This run uses the IHP SG13G2 PDK with a modified .lib file. The gates' delay, capacitance and power values were changed, so the results differ from those of the original IHP SG13G2. The other PDK files (.lef, .gds, wire RC) are unchanged.

==> config.mk <==
export PLATFORM = ihp-sg13g2
export DESIGN_NAME = dmem_arbiter
export DESIGN_NICKNAME = d
export VERILOG_FILES = /design/src/rtl/dmem_arb_pkg.sv /design/src/rtl/arb_pick2.sv /design/src/rtl/dmem_arbiter.sv
export SDC_FILE = /design/constraint.sdc
export NUM_CORES = 1
export LEC_CHECK = 0
export BUFFER_PORTS_ARGS = -buffer_cell sg13g2_buf_4
export CORE_MARGIN = 20
export CORE_UTILIZATION = 53
export CTS_CLUSTER_SIZE = 6
export DETAILED_ROUTE_END_ITERATION = 7
export GPL_TIMING_DRIVEN = 0
export HOLD_SLACK_MARGIN = 0.05
export LIB_FILES = /design/modified/sg13g2_stdcell_typ_1p20V_25C.lib
export PLACE_DENSITY = 0.88
export RECOVER_POWER = 100
export SKIP_LAST_GASP = 1
export SLEW_MARGIN = 15
export SYNTH_ARGS = -nofsm -noshare
export SYNTH_HDL_FRONTEND = slang
export SYNTH_SLANG_ARGS = --single-unit
==> constraint.sdc <==
create_clock -name clk -period 2.1 [get_ports clk]
set_input_delay 0.21 -clock clk [delete_from_list [all_inputs] [get_ports clk]]
set_output_delay 0.21 -clock clk [all_outputs]
set_load 0.05 [all_outputs]
==> src/rtl/dmem_arb_pkg.sv <==
`default_nettype none
// ============================================================================
// Module   : dmem_arb_pkg
// Brief    : Shared types and constants for the data-memory arbiter.
// Revision : 1.0 - initial release
// ============================================================================
package dmem_arb_pkg;

    localparam int DMEM_AW = 32;
    localparam int DMEM_DW = 32;

    typedef enum logic [0:0] {
        ST_IDLE = 1'b0,
        ST_BUSY = 1'b1
    } state_e;

    localparam logic OWN_CPU = 1'b0;
    localparam logic OWN_DBG = 1'b1;

endpackage
`default_nettype wire

==> src/rtl/arb_pick2.sv <==
`default_nettype none
// ============================================================================
// Module   : arb_pick2
// Brief    : Two-way one-hot picker; round-robin when DMEM_ARB_RR_EN is
//            defined, otherwise fixed priority with port 0 on top.
// Revision : 1.0 - initial release
// ============================================================================
module arb_pick2
    import dmem_arb_pkg::*;
(
    input  logic       req0_i,
    input  logic       req1_i,
    input  logic       last_owner_i,
    output logic [1:0] gnt_o
);

`ifdef DMEM_ARB_RR_EN
    always_comb begin
        gnt_o = 2'b00;
        if (req0_i && req1_i) begin
            // On contention the port that did not win last time goes next
            gnt_o = (last_owner_i == OWN_DBG) ? 2'b01 : 2'b10;
        end else if (req0_i) begin
            gnt_o = 2'b01;
        end else if (req1_i) begin
            gnt_o = 2'b10;
        end
    end
`else
    logic unused_last_owner;
    assign unused_last_owner = last_owner_i;

    always_comb begin
        gnt_o = 2'b00;
        if (req0_i) begin
            gnt_o = 2'b01;
        end else if (req1_i) begin
            gnt_o = 2'b10;
        end
    end
`endif

endmodule
`default_nettype wire

==> src/rtl/dmem_arbiter.sv <==
`default_nettype none
// ============================================================================
// Module   : dmem_arbiter
// Brief    : Two-port data-memory arbiter (CPU / debug loader), one access
//            every two cycles. Build option: DMEM_ARB_RR_EN (round-robin).
// Revision : 1.0 - initial release
// ============================================================================
module dmem_arbiter
    import dmem_arb_pkg::*;
#(
    parameter int AW = DMEM_AW,
    parameter int DW = DMEM_DW
) (
    input  logic          clk,
    input  logic          reset,
    input  logic          req0,
    input  logic          req1,
    input  logic          we0,
    input  logic          we1,
    input  logic [AW-1:0] addr0,
    input  logic [AW-1:0] addr1,
    input  logic [DW-1:0] wdata0,
    input  logic [DW-1:0] wdata1,
    output logic          gnt0,
    output logic          gnt1,
    output logic          ack0,
    output logic          ack1,
    output logic [DW-1:0] rdata0,
    output logic [DW-1:0] rdata1,
    output logic          err0,
    output logic          err1,
    output logic [AW-1:0] mem_address,
    output logic [DW-1:0] mem_wd,
    output logic          mem_we,
    input  logic [DW-1:0] mem_rd
);

    state_e        state_q, state_d;
    logic          we_q, we_d;
    logic [AW-1:0] addr_q, addr_d;
    logic [DW-1:0] wdata_q, wdata_d;
    logic          owner_q, owner_d;
    logic          ack0_q, ack0_d, ack1_q, ack1_d;
    logic          err0_q, err0_d, err1_q, err1_d;
    logic [DW-1:0] rdata0_q, rdata0_d, rdata1_q, rdata1_d;

    logic [1:0]    w_pick;
    logic [1:0]    w_gnt;
    logic          w_last;
    logic          w_mis;
    logic [DW-1:0] w_rd;

`ifdef DMEM_ARB_RR_EN
    logic last_q, last_d;
    assign w_last = last_q;
`else
    assign w_last = OWN_DBG;
`endif

    arb_pick2 u_pick (
        .req0_i       (req0),
        .req1_i       (req1),
        .last_owner_i (w_last),
        .gnt_o        (w_pick)
    );

    assign w_gnt = (reset && state_q == ST_IDLE) ? w_pick : 2'b00;
    assign gnt0  = w_gnt[0];
    assign gnt1  = w_gnt[1];

    assign w_mis = (addr_q[1:0] != 2'b00);
    assign w_rd  = (we_q || w_mis) ? '0 : mem_rd;

    // Address/data simply hold the last latched command outside BUSY
    assign mem_address = addr_q;
    assign mem_wd      = wdata_q;
    assign mem_we      = (state_q == ST_BUSY) && we_q && !w_mis && reset;

    assign ack0   = ack0_q;
    assign ack1   = ack1_q;
    assign err0   = err0_q;
    assign err1   = err1_q;
    assign rdata0 = rdata0_q;
    assign rdata1 = rdata1_q;

    always_comb begin
        state_d  = state_q;
        we_d     = we_q;
        addr_d   = addr_q;
        wdata_d  = wdata_q;
        owner_d  = owner_q;
        ack0_d   = 1'b0;
        ack1_d   = 1'b0;
        err0_d   = 1'b0;
        err1_d   = 1'b0;
        rdata0_d = '0;
        rdata1_d = '0;
`ifdef DMEM_ARB_RR_EN
        last_d   = last_q;
`endif
        case (state_q)
            ST_IDLE: begin
                if (w_gnt != 2'b00) begin
                    state_d = ST_BUSY;
                    owner_d = w_gnt[1] ? OWN_DBG : OWN_CPU;
                    we_d    = w_gnt[1] ? we1    : we0;
                    addr_d  = w_gnt[1] ? addr1  : addr0;
                    wdata_d = w_gnt[1] ? wdata1 : wdata0;
`ifdef DMEM_ARB_RR_EN
                    last_d  = owner_d;
`endif
                end
            end
            ST_BUSY: begin
                state_d = ST_IDLE;
                if (owner_q == OWN_CPU) begin
                    ack0_d   = 1'b1;
                    err0_d   = w_mis;
                    rdata0_d = w_rd;
                end else begin
                    ack1_d   = 1'b1;
                    err1_d   = w_mis;
                    rdata1_d = w_rd;
                end
            end
            default: state_d = ST_IDLE;
        endcase
    end

    always_ff @(posedge clk) begin
        if (!reset) begin
            state_q  <= ST_IDLE;
            we_q     <= 1'b0;
            addr_q   <= '0;
            wdata_q  <= '0;
            owner_q  <= OWN_CPU;
            ack0_q   <= 1'b0;
            ack1_q   <= 1'b0;
            err0_q   <= 1'b0;
            err1_q   <= 1'b0;
            rdata0_q <= '0;
            rdata1_q <= '0;
`ifdef DMEM_ARB_RR_EN
            last_q   <= OWN_DBG;
`endif
        end else begin
            state_q  <= state_d;
            we_q     <= we_d;
            addr_q   <= addr_d;
            wdata_q  <= wdata_d;
            owner_q  <= owner_d;
            ack0_q   <= ack0_d;
            ack1_q   <= ack1_d;
            err0_q   <= err0_d;
            err1_q   <= err1_d;
            rdata0_q <= rdata0_d;
            rdata1_q <= rdata1_d;
`ifdef DMEM_ARB_RR_EN
            last_q   <= last_d;
`endif
        end
    end

endmodule
`default_nettype wire

==> ihp-sg13g2_excerpts/config.mk <==
# Excerpt of ihp-sg13g2/config.mk
# The design's config.mk overrides what is set with ?=.
export DONT_USE_CELLS += \
sg13g2_lgcp_1 \
sg13g2_sighold \
sg13g2_slgcp_1 \
sg13g2_dfrbp_2
export IO_PLACER_V ?= Metal2
export IO_PLACER_H ?= Metal3
export MIN_ROUTING_LAYER    ?= Metal2
export MAX_ROUTING_LAYER    ?= Metal5
==> ihp-sg13g2_excerpts/tech.lef <==
# Excerpt of ihp-sg13g2/lef/sg13g2_tech.lef
LAYER Metal1
  TYPE ROUTING ;
  DIRECTION HORIZONTAL ;
  PITCH 0.42 ;
  WIDTH 0.16 ;
END Metal1
LAYER Metal2
  TYPE ROUTING ;
  DIRECTION VERTICAL ;
  PITCH 0.48 ;
  WIDTH 0.20 ;
END Metal2
LAYER Metal3
  TYPE ROUTING ;
  DIRECTION HORIZONTAL ;
  PITCH 0.42 ;
  WIDTH 0.20 ;
END Metal3
LAYER Metal4
  TYPE ROUTING ;
  DIRECTION VERTICAL ;
  PITCH 0.48 ;
  WIDTH 0.20 ;
END Metal4
LAYER Metal5
  TYPE ROUTING ;
  DIRECTION HORIZONTAL ;
  PITCH 0.42 ;
  WIDTH 0.20 ;
END Metal5
# Excerpt of ihp-sg13g2/lef/sg13g2_stdcell.lef
SITE CoreSite
  CLASS CORE ;
  SIZE 0.48 BY 3.78 ;
END CoreSite
==> ihp-sg13g2_excerpts/setRC.tcl <==
# Excerpt of ihp-sg13g2/setRC.tcl
# Resistance in kohm and capacitance in pF, per um of wire. Final timing uses extracted values instead.
set_layer_rc -layer Metal2 -resistance 2.53519E-03 -capacitance 1.69121E-04
set_layer_rc -layer Metal3 -resistance 1.54329E-03 -capacitance 1.82832E-04
set_layer_rc -layer Metal4 -resistance 6.31424E-04 -capacitance 1.66454E-04
set_layer_rc -layer Metal5 -resistance 6.84051E-04 -capacitance 8.57431E-05
set_wire_rc -signal -resistance 2.07259E-03 -capacitance 1.73072E-04
set_wire_rc -clock -resistance 2.48603E-03 -capacitance 1.44812E-04
==> ihp-sg13g2_excerpts/modified/cells.lib <==
/* Modified .lib (not the original IHP SG13G2 values) */
/* Excerpt of the modified library that the flow read. It holds, for a selection of cell families,
   the type with the most instances after synthesis of the first run. It also covers part of the
   worst setup path after synthesis of the first run. Some of that path's arcs have their delay
   table, with only the index points near the path's slews and loads. Further tables are examples,
   with their first few index points only. Other cells, attributes and tables are omitted. */
/* /design/modified/sg13g2_stdcell_typ_1p20V_25C.lib (modified) */
library (sg13g2_stdcell_typ_1p20V_25C) {
  delay_model : table_lookup;
  capacitive_load_unit (1,pf);
  leakage_power_unit : "1pW";
  time_unit : "1ns";
  voltage_unit : "1V";
  nom_voltage : 1.2;
  power_lut_template (POWER_7x7ds1) {
    variable_1 : input_transition_time;
    variable_2 : total_output_net_capacitance;
  }
  lu_table_template (TIMING_DELAY_7x7ds1) {
    variable_1 : input_net_transition;
    variable_2 : total_output_net_capacitance;
  }
  power_lut_template (passive_POWER_7x1ds1) {
    variable_1 : input_transition_time;
  }
  cell (sg13g2_a221oi_1) {
    area : 14.5152;
    cell_leakage_power : 263.62;
    pin (Y) {
      direction : "output";
      function : "!((A1*A2)+(B1*B2)+C1)";
      timing () {
        related_pin : "A1";
        timing_sense : negative_unate;
        timing_type : combinational;
        cell_rise (TIMING_DELAY_7x7ds1) {
          index_1 ("0.0186, 0.0966");
          index_2 ("0.001, 0.0234, 0.039");
          values ( \
            "0.128148, 0.36882, 0.533905", \
            "0.162164, 0.40536, 0.570856" \
          );
        }
      }
      internal_power () {
        related_pin : "C1";
        rise_power (POWER_7x7ds1) {
          index_1 ("0.0186, 0.0966");
          index_2 ("0.001, 0.0234");
          values ( \
            "0.00254203, 0.00275516", \
            "0.00244429, 0.00259215" \
          );
        }
      }
    }
    pin (A1) {
      direction : "input";
      capacitance : 0.00302588;
      rise_capacitance : 0.00300008;
      fall_capacitance : 0.00305169;
    }
    pin (A2) {
      direction : "input";
      capacitance : 0.00306252;
      rise_capacitance : 0.00311178;
      fall_capacitance : 0.00301327;
    }
    pin (B1) {
      direction : "input";
      capacitance : 0.00298302;
      rise_capacitance : 0.00297453;
      fall_capacitance : 0.00299151;
    }
    pin (B2) {
      direction : "input";
      capacitance : 0.003081;
      rise_capacitance : 0.00314695;
      fall_capacitance : 0.00301506;
    }
    pin (C1) {
      direction : "input";
      capacitance : 0.00291302;
      rise_capacitance : 0.00299204;
      fall_capacitance : 0.002834;
    }
  }
  cell (sg13g2_and3_1) {
    area : 12.7008;
    cell_leakage_power : 129.063;
    pin (X) {
      direction : "output";
      function : "(A*B*C)";
      timing () {
        related_pin : "A";
        timing_sense : positive_unate;
        timing_type : combinational;
        cell_rise (TIMING_DELAY_7x7ds1) {
          index_1 ("0.0186, 0.0966, 0.174");
          index_2 ("0.001, 0.0234, 0.039");
          values ( \
            "0.0961934, 0.177094, 0.224134", \
            "0.130219, 0.211665, 0.259014", \
            "0.154988, 0.238077, 0.285449" \
          );
        }
      }
      internal_power () {
        related_pin : "C";
        rise_power (POWER_7x7ds1) {
          index_1 ("0.0186, 0.0966");
          index_2 ("0.001, 0.0234, 0.039");
          values ( \
            "0.0115155, 0.0119274, 0.0119455", \
            "0.0112663, 0.0116804, 0.0116934" \
          );
        }
      }
    }
    pin (A) {
      direction : "input";
      capacitance : 0.00230751;
      rise_capacitance : 0.00230103;
      fall_capacitance : 0.00231398;
    }
    pin (B) {
      direction : "input";
      capacitance : 0.00228811;
      rise_capacitance : 0.00232644;
      fall_capacitance : 0.00224978;
    }
    pin (C) {
      direction : "input";
      capacitance : 0.00229546;
      rise_capacitance : 0.00234472;
      fall_capacitance : 0.0022462;
    }
  }
  cell (sg13g2_buf_1) {
    area : 7.2576;
    cell_leakage_power : 150.031;
    pin (X) {
      direction : "output";
      function : "A";
      timing () {
        related_pin : "A";
        timing_sense : positive_unate;
        timing_type : combinational;
        cell_fall (TIMING_DELAY_7x7ds1) {
          index_1 ("0.0186, 0.0966");
          index_2 ("0.001, 0.0234, 0.039");
          values ( \
            "0.0537523, 0.110049, 0.145629", \
            "0.0871909, 0.144979, 0.180627" \
          );
        }
      }
    }
    pin (A) {
      direction : "input";
      capacitance : 0.00212759;
      rise_capacitance : 0.00215517;
      fall_capacitance : 0.00210001;
    }
  }
  cell (sg13g2_dfrbpq_1) {
    area : 48.9888;
    cell_leakage_power : 479.885;
    pin (Q) {
      direction : "output";
      function : "IQ";
      timing () {
        related_pin : "CLK";
        timing_sense : non_unate;
        timing_type : rising_edge;
        cell_fall (TIMING_DELAY_7x7ds1) {
          index_1 ("0.0186, 0.0966");
          index_2 ("0.039, 0.0648");
          values ( \
            "0.387532, 0.478366", \
            "0.447749, 0.538535" \
          );
        }
      }
    }
    pin (CLK) {
      direction : "input";
      capacitance : 0.00321283;
      rise_capacitance : 0.00344445;
      fall_capacitance : 0.00294261;
      internal_power () {
        rise_power (passive_POWER_7x1ds1) {
          index_1 ("0.0186, 0.0966, 0.174");
          values ( \
            "0.0129248, 0.0124728, 0.0125037" \
          );
        }
      }
    }
    pin (D) {
      direction : "input";
      capacitance : 0.00164676;
      rise_capacitance : 0.00163505;
      fall_capacitance : 0.00165848;
    }
    pin (RESET_B) {
      direction : "input";
      capacitance : 0.00590053;
      rise_capacitance : 0.00591204;
      fall_capacitance : 0.00589092;
    }
    ff (IQ,IQN) {
      clear : "RESET_B'";
      clocked_on : "CLK";
      next_state : "D";
    }
  }
  cell (sg13g2_inv_1) {
    area : 5.4432;
    cell_leakage_power : 85.6844;
    pin (Y) {
      direction : "output";
      function : "!(A)";
      timing () {
        related_pin : "A";
        timing_sense : negative_unate;
        timing_type : combinational;
        cell_rise (TIMING_DELAY_7x7ds1) {
          index_1 ("0.0186, 0.0966");
          index_2 ("0.001, 0.0234");
          values ( \
            "0.0261172, 0.107819", \
            "0.0505884, 0.161771" \
          );
        }
      }
    }
    pin (A) {
      direction : "input";
      capacitance : 0.00384238;
      rise_capacitance : 0.00391173;
      fall_capacitance : 0.00377305;
    }
  }
  cell (sg13g2_nand3b_1) {
    area : 12.7008;
    cell_leakage_power : 184.298;
    pin (Y) {
      direction : "output";
      function : "!(!A_N*B*C)";
      timing () {
        related_pin : "A_N";
        timing_sense : positive_unate;
        timing_type : combinational;
        cell_rise (TIMING_DELAY_7x7ds1) {
          index_1 ("0.0186, 0.0966, 0.174");
          index_2 ("0.001, 0.0234, 0.039");
          values ( \
            "0.0818128, 0.178055, 0.24262", \
            "0.131637, 0.228822, 0.293604", \
            "0.163279, 0.261122, 0.325991" \
          );
        }
      }
    }
    pin (A_N) {
      direction : "input";
      capacitance : 0.00264485;
      rise_capacitance : 0.0026805;
      fall_capacitance : 0.00260918;
    }
    pin (B) {
      direction : "input";
      capacitance : 0.00353798;
      rise_capacitance : 0.00366376;
      fall_capacitance : 0.00341218;
    }
    pin (C) {
      direction : "input";
      capacitance : 0.00355791;
      rise_capacitance : 0.00370227;
      fall_capacitance : 0.00341355;
    }
  }
  cell (sg13g2_nor2_1) {
    area : 7.2576;
    cell_leakage_power : 99.5082;
    pin (Y) {
      direction : "output";
      function : "!(A+B)";
    }
    pin (A) {
      direction : "input";
      capacitance : 0.00377044;
      rise_capacitance : 0.0037351;
      fall_capacitance : 0.00380578;
    }
    pin (B) {
      direction : "input";
      capacitance : 0.00361963;
      rise_capacitance : 0.00371103;
      fall_capacitance : 0.00352822;
    }
  }
  cell (sg13g2_nor3_1) {
    area : 9.072;
    pin (Y) {
      direction : "output";
      function : "!(A+B+C)";
      timing () {
        related_pin : "C";
        timing_sense : negative_unate;
        timing_type : combinational;
        cell_rise (TIMING_DELAY_7x7ds1) {
          index_1 ("0.0186, 0.0966");
          index_2 ("0.039, 0.0648, 0.108");
          values ( \
            "0.600551, 0.945658, 1.52296", \
            "0.646379, 0.992433, 1.57195" \
          );
        }
      }
    }
    pin (A) {
      direction : "input";
      capacitance : 0.00373362;
      rise_capacitance : 0.00368296;
      fall_capacitance : 0.00378426;
    }
    pin (B) {
      direction : "input";
      capacitance : 0.0037476;
      rise_capacitance : 0.00373569;
      fall_capacitance : 0.00375953;
    }
    pin (C) {
      direction : "input";
      capacitance : 0.00359446;
      rise_capacitance : 0.00369046;
      fall_capacitance : 0.00349846;
    }
  }
  cell (sg13g2_o21ai_1) {
    area : 9.072;
    cell_leakage_power : 103.845;
    pin (Y) {
      direction : "output";
      function : "!((A1+A2)*B1)";
      timing () {
        related_pin : "A1";
        timing_sense : negative_unate;
        timing_type : combinational;
        cell_rise (TIMING_DELAY_7x7ds1) {
          index_1 ("0.0186, 0.0966, 0.174");
          index_2 ("0.001, 0.0234, 0.039");
          values ( \
            "0.0601573, 0.201264, 0.297886", \
            "0.0858135, 0.230429, 0.327305", \
            "0.102496, 0.255389, 0.352619" \
          );
        }
      }
    }
    pin (A1) {
      direction : "input";
      capacitance : 0.0030344;
      rise_capacitance : 0.00311776;
      fall_capacitance : 0.00295103;
    }
    pin (A2) {
      direction : "input";
      capacitance : 0.00300654;
      rise_capacitance : 0.00317479;
      fall_capacitance : 0.00283829;
    }
    pin (B1) {
      direction : "input";
      capacitance : 0.00288867;
      rise_capacitance : 0.00296966;
      fall_capacitance : 0.00280768;
    }
  }
  cell (sg13g2_or2_1) {
    area : 9.072;
    cell_leakage_power : 91.916;
    pin (X) {
      direction : "output";
      function : "(A+B)";
      timing () {
        related_pin : "A";
        timing_sense : positive_unate;
        timing_type : combinational;
        cell_fall (TIMING_DELAY_7x7ds1) {
          index_1 ("0.174, 0.3294, 0.6408");
          index_2 ("0.001, 0.0234");
          values ( \
            "0.236708, 0.348182", \
            "0.286076, 0.403222", \
            "0.35409, 0.483075" \
          );
        }
      }
    }
    pin (A) {
      direction : "input";
      capacitance : 0.00278969;
      rise_capacitance : 0.00277901;
      fall_capacitance : 0.00280035;
    }
    pin (B) {
      direction : "input";
      capacitance : 0.00259575;
      rise_capacitance : 0.00265432;
      fall_capacitance : 0.00253716;
    }
  }
  cell (sg13g2_tiehi) {
    area : 7.2576;
    cell_leakage_power : 57.4854;
    pin (L_HI) {
      direction : "output";
      function : "1";
    }
  }
}
# results with the modified .lib
; ---- Word-level counts from Yosys, hierarchy flattened
; Index checks and enable logic that the tools add are counted.
[totals]
latchBits = 0
elab_cells = 37
romBits = 0
inputBits = 166
ff_bits = 135
ram_bits = 0
mem_count = 0
[classes]
mux = 12
div_mod_pow = 0
bitwise = 2
multipliers = 0
eq_ne = 0
magnitude_cmp = 0
addsub = 0
reduce_logical = 12
shift = 0
[op_table]
columns = operator, count
row1 = two-way mux 32 bit, 3
row2 = two-way mux 2 bit, 3
row3 = two-way mux 1 bit, 5
row4 = logical AND 1 bit, 4
row5 = AND reduction 2 bit, 2
row6 = nonzero test 2 bit, 2
row7 = AND reduction 3 bit, 1
row8 = OR reduction 3 bit, 1
row9 = inverter 1 bit, 2
row10 = one-hot mux 1 bit (2 select lines), 1
row11 = logical NOT 1 bit, 1
row12 = logical OR 1 bit, 1

; ---- Logic depth before layout (Yosys ltp)
; Gate-level depths: netlist of the first run.
[logic_depth]
ltp_word = 6
ltp_mapped = 7
mapped_depth_nobuf = 3

; ---- By module
; A second synthesis of the first run with hierarchy kept.
[unflattened]
hier_cells = 538
area_unflattened_um2 = 10900.9
[modules_own_cells]
columns = module, area_per_inst_um2, seq_area_each_um2, instances, cells_each
row1 = dmem_arbiter, 10881.0, 6613.5, 1, 536
row2 = arb_pick2, 20.0, 0.0, 1, 2

; ---- Worst setup path before layout of the first run
; OpenSTA, ideal clock, no wires.
[synth_path]
kind = flip-flop to output port
start = reg addr_q[0] (netlist: mem_address[0])
end = out mem_we
path_stages_with_launch = 4
slack_ns = 0.273
arrival_time_ns = 1.617
t_required_ns = 1.890
path_buffers = 1
path_cell_list = dfrbpq_1 or2_1 buf_1 nor3_1
[synth_between]
elab_chain_cells = 4
[synth_rtl]
columns = item, line
row1 = from (decl), dmem_arbiter.sv:40  ; logic [AW-1:0] addr_q, addr_d;
row2 = from (signal assigned), dmem_arbiter.sv:149  ; addr_q <= addr_d;
row3 = nonzero test 2 bit, dmem_arbiter.sv:71  ; assign w_mis = (addr_q[1:0] != 2'b00);
row4 = logical NOT 1 bit, dmem_arbiter.sv:77  ; assign mem_we = (state_q == ST_BUSY) && we_q && !w_mis && reset;
row5 = logical AND 1 bit (2 in series), dmem_arbiter.sv:77
row6 = to (decl), dmem_arbiter.sv:34  ; output logic mem_we,
; No other way between the ends.

; ---- Final worst setup path of the first run
[layout_path]
start = reg state_q
end = reg rdata1_q[21] (netlist: rdata1[21])
[layout_between]
elab_chain_cells = 1
[layout_rtl]
columns = item, line
row1 = from (decl), dmem_arbiter.sv:38  ; state_e state_q, state_d;
row2 = from (signal assigned), dmem_arbiter.sv:147  ; state_q <= state_d;
row3 = AND reduction 3 bit (no source line), --
row4 = to (signal assigned), dmem_arbiter.sv:157  ; rdata1_q <= rdata1_d;
row5 = to (decl), dmem_arbiter.sv:45  ; logic [DW-1:0] rdata0_q, rdata0_d, rdata1_q, rdata1_d;
; No other way between the ends.
; A chain may end at the register's enable or synchronous reset.

; ---- Use of the excerpt's cells after synthesis of the first run
[synth_cells_by_type]
columns = lib_cell, count, total_area_um2
row1 = dfrbpq_1, 135, 6613.5
row2 = inv_1, 69, 375.6
row3 = a221oi_1, 65, 943.5
row4 = and3_1, 65, 825.6
row5 = nand3b_1, 65, 825.6
row6 = o21ai_1, 65, 589.7
row7 = buf_1, 54, 391.9
row8 = nor2_1, 4, 29.0
row9 = nor3_1, 2, 18.1
row10 = or2_1, 2, 18.1
row11 = tiehi, 1, 7.3
row12 = other types (15), 91, 1028.8
row13 = total, 618, 11666.6

; ---- Slew, load and delay along the worst setup path after synthesis of the first run
; OpenSTA, ideal clock, no wires.
[synth_launch]
kind = flip-flop to output port
launch_clock_arrival_ns = 0.0000
[synth_arcs]
columns = lib_cell, arc, edges, input_slew_ns, load_cap_pF, arc_delay_ns
row1 = dfrbpq_1, CLK to Q, rise to fall, 0.0000, 0.0604, 0.4484
row2 = or2_1, A to X, fall to fall, 0.3002, 0.0021, 0.2825
row3 = buf_1, A to X, fall to fall, 0.0576, 0.0173, 0.1119
row4 = nor3_1, C to Y, fall to rise, 0.0637, 0.0500, 0.7744
[synth_path_end]
arrival_time_ns = 1.6173
t_required_ns = 1.8900
slack_ns = 0.2727

# results with the modified .lib
==> impl_metrics.py, run 1 <==
metrics = {
    "clocking": {
        "clock-sinks": 135,
        "cts_tree": "built",
        "cts_buffers": 49,
        "cts_setup_buffers": 0,
        "insertion_delay_ns": 0.37,
        "cts_root_buffer": "buf_8",
        "cts_max_level": 5,
        "clkTransAtPathRegs_ns": 0.03,
        "clk_path_buf_depth": 3,
    },
    "worst_setup_path": {
        "cp-end-kind": "register",
        "r2r_cells": 6,
        "critPathRequiredTime_ns": 2.27,
        "reg2reg_slack_ns": 0.08,
        "cp-startpoint": "state_q$_SDFF_PP0_",
        "reg2reg_from": "state_q$_SDFF_PP0_",
        "crit_type": "reg2reg",
        "startpoint_type": "register",
        "setup.worst_path.end": "rdata1[21]$_SDFF_PN0_",
        "path_max_fanout": 8,
        "crit_arrival_ns": 2.19,
        "r2r_end": "rdata1[21]$_SDFF_PN0_",
    },
    "logic_synthesis": {
        "synth_area_leaders": "dfrbpq_1 57%, a221oi_1 8.1%, and3_1 7.1%",
        "ys_seq_elements": 135,
        "avgSynthCellArea_um2": 18.9,
        "synth_most_common_cell": "dfrbpq_1",
        "synthDistinctLibCells": 26,
        "seq_area_frac_synth": 0.567,
        "synth.top_cell.area_share": 0.567,
        "synth.largest_area_cell": "dfrbpq_1",
        "ys_warn_count": 1,
        "synth_area_mm2": 0.0117,
        "synthFlopType": "dfrbpq_1",
        "syn_inst": 618,
        "synthTopCellsByCount": "135 x dfrbpq_1, 69 x inv_1",
    },
    "layout": {
        "multi_input_comb_area_mm2": 0.00396,
        "nFillCells": 613,
        "area.sequential_mm2": 0.00661,
        "area_growth_pct": 59.3,
        "n_antenna_cell": 0,
        "nNetsFinal": 1364,
        "drive_gt1_frac": 0.194,
    },
    "power_and_ir_drop": {
        "ir_drop_uv": 4020,
        "power_density_mw_per_mm2": 436,
        "power.switching_uw": 1740,
        "swShare": 0.215,
        "p_seq_frac": 0.531,
        "p_total_uw": 8110,
        "power_frac_clock": 0.359,
        "intPower_uw": 6370,
        "leakagePower_uw": 0.421,
        "comb_power_share": 0.111,
    },
    "detailed_routing": {
        "routed_wl_mm": 45.5,
        "dr_wl_metal4_mm": 4.42,
        "routed_via_density": 6.25,
        "wl_per_cell_um": 37.8,
        "dr.pass1.iters": 5,
        "drtAntennaViolNets": 0,
        "drt_iter0_drc": 763,
        "drcViolationCount": 0,
        "wl_metal2_mm": 22.2,
        "vias": 7516,
        "dr_wl_metal3_mm": 18.9,
    },
    "sta": {
        "max_freq_mhz": 495,
        "grt_setup_unrepaired": "false",
        "clock_skew_ns": 0.0109,
        "setup_tns_ns": 0,
        "fin_crit_ns": 2.02,
        "finalSetupViolCount": 0,
        "drv_fanout": 1,
        "final_max_slew_viol_count": 0,
        "slew_headroom": 0.788,
        "tightest_slew_ns": 0.532,
        "post-route-period-util": 0.962,
        "finalHoldViolations": 0,
    },
    "outcome": {
        "violations": "max-fanout violations",
        "status": "complete, but fails checks",
    },
    "flow_run": {
        "maxCapViolations": 0,
    },
    "floorplanning": {
        "dieArea_mm2": 0.0355,
        "core_area_mm2": 0.0212,
        "io_pins": 301,
        "die_height_um": 188,
        "num_rows": 38,
        "die_x_um": 188,
        "num_tap_cells": 0,
        "initial_core_util": 0.549,
    },
    "min_path": {
        "hold_path.class": "in2reg",
    },
    "placed_design": {
        "io_buffer_count": 297,
        "dp_hpwl_mm": 29.1,
        "gp_congestion": 0.637,
    },
    "grt": {
        "antenna_found_initial": 0,
        "grt_usage": 0.171,
        "grt_pass1_wl_mm": 66.4,
        "grt_overflow_total": 0,
        "grt_max_degree": 17,
        "grt_pass1_vias": 7561,
    },
}
kinds of logic (layout without fill, tap and decap cells):
logic type / after synthesis / count (layout) / synth area share
AND/OR/NAND/NOR: 212 / 212 / 0.207
buffers and inverters: 138 / 589 / 0.0924
flip-flops: 135 / 135 / 0.567
AO/OA/AOI/OAI: 132 / 132 / 0.133
other: 1 / 135 / 0.000622
metrics by stage:
| step | util | instance area [µm²] | instances | setup slack [ns] | hold slack [ns] |
|---|---|---|---|---|---|
| final | 0.875 | 18600 | 1203 | 0.0795 | 0.0650 |
| after global routing | 0.875 | 18600 | 1203 | 0.0137 | 0.0531 |
| after CTS | 0.923 | 19600 | 1203 | 0.202 | 0.0508 |
| after detailed placement | 0.819 | 17400 | 1111 | 0.240 | 0.392 |
| after global placement | 0.798 | 17000 | 1049 | 0.477 | 0.391 |
| after floorplan | - | 12600 | 752 | 0.273 | 0.323 |
worst max-delay path: stages (launching register included):
cell and delay, ns:
dfrbpq_1 0.35, buf_16 0.12, nand3_1 0.24, nor3_2 0.54, buf_8 0.20, buf_1 0.20
and2_1 0.17
repair_timing:
action	CTS	global route
hold buffers	36	0
resized for setup	0	0
endpoints found under the hold margin	68	0
power by group through the flow:
stage	Clock (µW)	Sequential, µW	Combinational [µW]
after floorplan	0	4530	288
after global placement	0	4330	818
after detailed placement	0	4340	863
after CTS	2830	4310	912
after global routing	3010	4310	955
final	2910	4300	899
sequential cells by signal (all words and copies together) (netlist names), 32 cells and up:
signal / flops
mem_address: 32
mem_wd: 32
rdata1: 32
rdata0: 32
cells in the final DEF, fill, tap and decap left out, drive strengths merged, types with 2 or more instances in the layout:
cell type,instances
buf,484
dfrbpq,135
tiehi,135
inv,69
and2,65
nand3b,65
and3,65
o21ai,65
a221oi,65
dlygate4sd3,36
nor2,4
nor3,3
nand2b,2
nand2,2
or2,2
a21oi,2
nor2b,2
routing by layer:
metal	vias to the layer above	part of all wire	track usage
Metal1	3317	-	-
Metal2	3662	0.49	0.446
Metal3	532	0.41	0.245
Metal4	5	0.097	0.0193
Metal5	-	0.0013	0
how the worst min path moves through the flow:
| stage | cells after the start | start | slack (ns) | endpoint |
|---|---|---|---|---|
| after global placement | 2 | mem_rd[11] | 0.39 | rdata0[11]$_SDFF_PP0_ |
| after global routing | 3 | addr0[9] | 0.05 | mem_address[9]$_SDFFE_PN0P_ |
| after floorplan | 1 | mem_rd[0] | 0.32 | rdata0[0]$_SDFF_PP0_ |
| after detailed placement | 2 | mem_rd[11] | 0.39 | rdata0[11]$_SDFF_PP0_ |
| final | 3 | wdata0[8] | 0.06 | mem_wd[8]$_SDFFE_PN0P_ |
| after CTS | 3 | addr0[9] | 0.05 | mem_address[9]$_SDFFE_PN0P_ |
final cells by class:
class                      instances  area share
sequential                       135       0.356
timing repair buffer             395       0.235
multi-input combinational        344       0.213
clock buffer                      56      0.0864
tie                              135      0.0527
buffer                            69      0.0369
inverter                          69      0.0202
(Power assumes the default switching activity.)
==> inputs of run 2 (changes only) <==
CORE_ASPECT_RATIO = 1.75   (was default)
# results with the modified .lib
==> run 2 against run 1 <==
Final area increased by 1.6%. The run still ends with max-fanout violations unresolved. Non-clock buffer count increased by 22. Clock power about the same. Via count increased by 6.0%. Clock skew increased by 0.016 ns. Highest routed layer unchanged.
==> impl_metrics.py, run 2 (synthesis gave the netlist of run 1 again) <==
metrics = {
    "clocking": {
        "cts_buffers": 49,
        "cts_root_buffer": "buf_8",
        "cts_max_level": 5,
        "cts_resized": 0,
        "clkTransAtPathRegs_ns": 0.03,
        "cts_tree": "built",
        "insertion_delay_ns": 0.38,
        "clock-sinks": 135,
        "clk_path_buf_depth": 3,
    },
    "detailed_routing": {
        "drtAntennaViolNets": 0,
        "dr.pass1.iters": 4,
        "dr_wl_metal3_mm": 19.1,
        "dr_wl_metal4_mm": 4.79,
        "drt_iter0_drc": 764,
        "vias": 7964,
        "wl_metal2_mm": 22.9,
        "routed_via_density": 6.50,
        "wl_per_cell_um": 38.5,
        "routed_wl_mm": 47.1,
        "drcViolationCount": 0,
    },
    "sta": {
        "slew_headroom": 0.804,
        "setup_tns_ns": 0,
        "drv_fanout": 1,
        "max_freq_mhz": 493,
        "finalHoldViolations": 0,
        "final_max_slew_viol_count": 0,
        "post-route-period-util": 0.967,
        "fin_crit_ns": 2.03,
        "finalWorstSetupSlack_ns": 0.0701,
        "tightest_slew_ns": 0.493,
        "clock_skew_ns": 0.0273,
        "grt_setup_unrepaired": "false",
        "finalSetupViolCount": 0,
    },
    "layout": {
        "n_antenna_cell": 0,
        "area_growth_pct": 61.8,
        "final_cells": 1225,
        "layout_common_cells": "258 x buf_1, 171 x buf_4, 135 x dfrbpq_1, 135 x tiehi, 69 x inv_1",
        "nFillCells": 607,
        "final_core_util": 0.876,
        "finalInstanceArea_mm2": 0.0189,
        "drive_gt1_frac": 0.189,
        "final_common_cell": "buf_1",
        "nNetsFinal": 1386,
    },
    "floorplanning": {
        "io_pins": 301,
        "initial_core_util": 0.541,
        "die_height_um": 236,
        "die_x_um": 152,
        "core_area_mm2": 0.0216,
        "num_tap_cells": 0,
        "dieArea_mm2": 0.0359,
        "num_rows": 51,
    },
    "worst_setup_path": {
        "cp-end-kind": "register",
        "crit_type": "reg2reg",
        "startpoint_type": "register",
        "critPathRequiredTime_ns": 2.27,
        "crit_arrival_ns": 2.20,
        "path_max_fanout": 8,
    },
    "min_path": {
        "hold_path.class": "in2reg",
    },
    "placed_design": {
        "dp_slack_ns": 0.214,
        "gp_congestion": 0.629,
        "dp_hpwl_mm": 28.6,
        "dp.cells": 1111,
        "place_area_mm2": 0.0174,
        "io_buffer_count": 297,
    },
    "outcome": {
        "violations": "max-fanout violations",
        "status": "complete, but fails checks",
    },
    "grt": {
        "grt_max_degree": 17,
        "grt_pass1_vias": 7663,
        "grt_pass1_wl_mm": 67.8,
        "grt_overflow_total": 0,
        "grt_usage": 0.179,
        "antenna_found_initial": 0,
    },
    "flow_run": {
        "maxCapViolations": 0,
    },
    "power_and_ir_drop": {
        "leakagePower_uw": 0.436,
        "ir_drop_uv": 6630,
        "power_density_mw_per_mm2": 431,
    },
}
## run 2: changes by cell type in the layout (fill, tap and decap cells not counted), sizes merged
cell         previous run  this run
buf                   484       486
dlygate4sd3            36        56
## run 2: critical path, stage by stage, from the launching register on
cell	delay [ns]
dfrbpq_1	0.37
buf_16	0.13
nand2_1	0.23
nor4_2	0.52
buf_1	0.23
buf_1	0.20
and2_1	0.16
## run 2: what timing repair did
item,CTS,global route
hold buffers,51,5
hold endpoints to repair,82,5
setup endpoints to repair,0,24
setup buffers,0,2
## run 2: per-layer routing
metal   part of all wire  GRT usage  vias to the layer above
Metal1                 -          -                     3355
Metal2              0.49      0.481                     3895
Metal4              0.10     0.0216                       18
Metal5            0.0064    0.00314                        -
Metal3              0.41      0.244                      696
## run 2: metrics by stage
step	total power (µW)	hold WS, ns
2_1_floorplan	4810	0.323
3_3_place_gp	5150	0.391
3_5_place_dp	5200	0.392
4_1_cts	8080	0.0509
5_1_grt	8310	0.0499
6_report	8140	0.0732
## run 2: final cells by class
| type | instances | area, µm² | area share |
|---|---|---|---|
| Tie cell | 135 | 980 | 0.0519 |
| Multi-Input combinational cell | 344 | 3960 | 0.210 |
| Inverter | 69 | 376 | 0.0199 |
| Buffer | 69 | 639 | 0.0338 |
| Clock buffer | 56 | 1610 | 0.0850 |
| Sequential cell | 135 | 6610 | 0.350 |
| Timing Repair Buffer | 417 | 4710 | 0.249 |
## run 2: worst paths after layout
check                          from                 endpoint  slack, ns  cells after the start
max              state_q$_SDFF_PP0_     rdata0[4]$_SDFF_PP0_       0.07                      6
min                      wdata0[13]  mem_wd[13]$_SDFFE_PN0P_       0.07                      3
max reg2reg      state_q$_SDFF_PP0_     rdata0[4]$_SDFF_PP0_       0.07                      6
min reg2reg  mem_wd[9]$_SDFFE_PN0P_   mem_wd[9]$_SDFFE_PN0P_       0.47                      2
## run 2: power breakdown
group	switching [µW]	internal [µW]
combinational	606	324
sequential	51.4	4260
clock	1100	1810
==> inputs of run 3 (changes only) <==
CELL_PAD_IN_SITES_DETAIL_PLACEMENT = 0   (was default)
CELL_PAD_IN_SITES_GLOBAL_PLACEMENT = 1   (was default)
CORE_UTILIZATION = 41   (was 53)
PLACE_DENSITY = default   (was 0.88)
PLACE_DENSITY_LB_ADDON = 0.1   (was default)
# results with the modified .lib
==> run 3 against run 2 <==
The run still ends with max-fanout violations unresolved. Clock power fell by 3%. Worst setup slack better by 0.12 ns. First-iteration DRC count down 64%. Final area is 0.94% lower. Sequential power is essentially flat. Register-to-register slack improved by 0.12 ns. Hold slack worse by 0.0098 ns. Cell count down 1.1%. Sequential share of layout area is 0.33 points higher. Critical path depth unchanged. Sequential cell count stayed put. Largest cell class unchanged. Largest power group unchanged. Highest routed layer unchanged.
==> impl_metrics.py, run 3 (synthesis gave the netlist of run 1 again) <==
metrics = {
    "placed_design": {
        "gp_congestion": 0.599,
        "dp_hpwl_mm": 27.6,
        "io_buffer_count": 297,
        "place_area_mm2": 0.0174,
        "dp.cells": 1111,
    },
    "clocking": {
        "cts_setup_buffers": 0,
        "cts_resized": 0,
        "clock-sinks": 135,
        "cts_root_buffer": "buf_8",
        "insertion_delay_ns": 0.36,
        "clk_path_buf_depth": 3,
        "clkTransAtPathRegs_ns": 0.03,
        "cts_max_level": 5,
        "cts_buffers": 49,
        "cts_tree": "built",
    },
    "floorplanning": {
        "core_area_mm2": 0.0279,
        "num_rows": 58,
        "die_x_um": 168,
        "dieArea_mm2": 0.0441,
        "num_tap_cells": 0,
        "die_height_um": 263,
        "io_pins": 301,
        "initial_core_util": 0.418,
    },
    "worst_setup_path": {
        "reg2reg_from": "state_q$_SDFF_PP0_",
        "startpoint_type": "register",
        "r2r_cells": 6,
        "reg2reg_slack_ns": 0.19,
        "cp-end-kind": "register",
        "r2r_end": "rdata1[15]$_SDFF_PN0_",
        "crit_arrival_ns": 2.08,
        "critPathRequiredTime_ns": 2.27,
        "crit_type": "reg2reg",
        "path_max_fanout": 8,
    },
    "grt": {
        "gr-max-usage-layer": "Metal2",
        "global_route.usage.metal2": 0.267,
        "use_metal3": 0.178,
        "grt_usage": 0.109,
        "grtUsagemetal4": 0.00176,
        "grt_pass1_wl_mm": 52.5,
        "grt_max_degree": 17,
        "antenna_found_initial": 0,
        "grt_overflow_total": 0,
        "grt_pass1_vias": 6731,
    },
    "sta": {
        "max_freq_mhz": 525,
        "final_max_slew_viol_count": 0,
        "tightest_slew_ns": 0.356,
        "clock_skew_ns": 0.00588,
        "finalHoldViolations": 0,
        "drv_fanout": 1,
        "finalSetupViolCount": 0,
        "fin_crit_ns": 1.91,
        "setup_tns_ns": 0,
        "post-route-period-util": 0.908,
        "slew_headroom": 0.858,
        "grt_setup_unrepaired": "false",
    },
    "layout": {
        "n_antenna_cell": 0,
        "nFillCells": 1424,
        "area.sequential_mm2": 0.00661,
        "finalInstanceArea_mm2": 0.0187,
        "final_common_cell": "buf_1",
        "area_growth_pct": 60.3,
        "final_cells": 1211,
        "layout_common_cells": "255 x buf_1, 170 x buf_4, 135 x dfrbpq_1, 135 x tiehi, 69 x inv_1",
        "nNetsFinal": 1372,
        "multi_input_comb_area_mm2": 0.00396,
        "drive_gt1_frac": 0.191,
    },
    "power_and_ir_drop": {
        "leakagePower_uw": 0.770,
        "p_total_uw": 7950,
        "power_density_mw_per_mm2": 425,
        "ir_drop_uv": 9130,
    },
    "flow_run": {
        "maxCapViolations": 0,
    },
    "detailed_routing": {
        "routed_wl_mm": 35.4,
        "drt_iter0_drc": 274,
        "drcViolationCount": 0,
        "routed_via_density": 5.23,
        "wl_per_cell_um": 29.2,
        "drtAntennaViolNets": 0,
        "dr.pass1.iters": 5,
        "vias": 6334,
    },
    "min_path": {
        "holdPathStages": 3,
        "whs_endpoint": "mem_address[16]$_SDFFE_PN0P_",
        "hold_start": "addr0[16]",
        "hold_path.class": "in2reg",
    },
    "outcome": {
        "violations": "max-fanout violations",
        "status": "complete, but fails checks",
    },
}
run 3: what timing repair did:
action	in CTS	in global routing
hold buffers	37	7
setup endpoints to repair	0	0
hold endpoints to repair	69	7
run 3: worst max-delay path, cell delays in order (launching register included):
cell,delay (ns)
dfrbpq_1,0.33
buf_16,0.11
nand3_1,0.23
nor3_2,0.37
dlygate4sd2_1,0.34
buf_1,0.20
and2_1,0.15
run 3: area by class of cell:
type	count	share of cell area
plain buffers	69	0.0358
clock buffers	56	0.0859
inverters	69	0.0201
multi-input cells	344	0.212
flip-flops and latches	135	0.354
tie cells	135	0.0524
repair buffers	403	0.241
run 3: worst max-delay path by stage:
stage	start	end	slack (ns)	cells past startpoint
6_report	state_q$_SDFF_PP0_	rdata1[15]$_SDFF_PN0_	0.19	6
3_3_place_gp	mem_address[0]$_SDFFE_PN0P_	rdata0[9]$_SDFF_PP0_	0.53	5
5_1_grt	owner_q$_SDFFE_PN0P_	rdata1[17]$_SDFF_PN0_	0.08	6
4_1_cts	state_q$_SDFF_PP0_	mem_wd[6]$_SDFFE_PN0P_	0.26	8
2_1_floorplan	mem_address[0]$_SDFFE_PN0P_	mem_we	0.27	3
3_5_place_dp	state_q$_SDFF_PP0_	mem_wd[6]$_SDFFE_PN0P_	0.27	8
run 3: report_power, final:
part / switching, µW / internal, µW / total, µW
logic: 535 / 314 / 849
registers: 39.5 / 4260 / 4300
clock network: 1000 / 1800 / 2810
run 3: through the flow:
| stage | hold slack, ns | util | setup WS (ns) |
|---|---|---|---|
| final | 0.0634 | 0.671 | 0.194 |
| after global routing | 0.0501 | 0.671 | 0.0750 |
| after CTS | 0.0502 | 0.703 | 0.260 |
| after detailed placement | 0.392 | 0.624 | 0.272 |
| after global placement | 0.392 | 0.608 | 0.526 |
| after floorplan | 0.323 | - | 0.273 |
run 3: metal layers:
layer | routed length, µm | up-vias
Metal4 | 868 | 2
Metal1 | - | 3315
Metal3 | 16900 | 113
Metal2 | 17500 | 2904
Metal5 | 8 | -
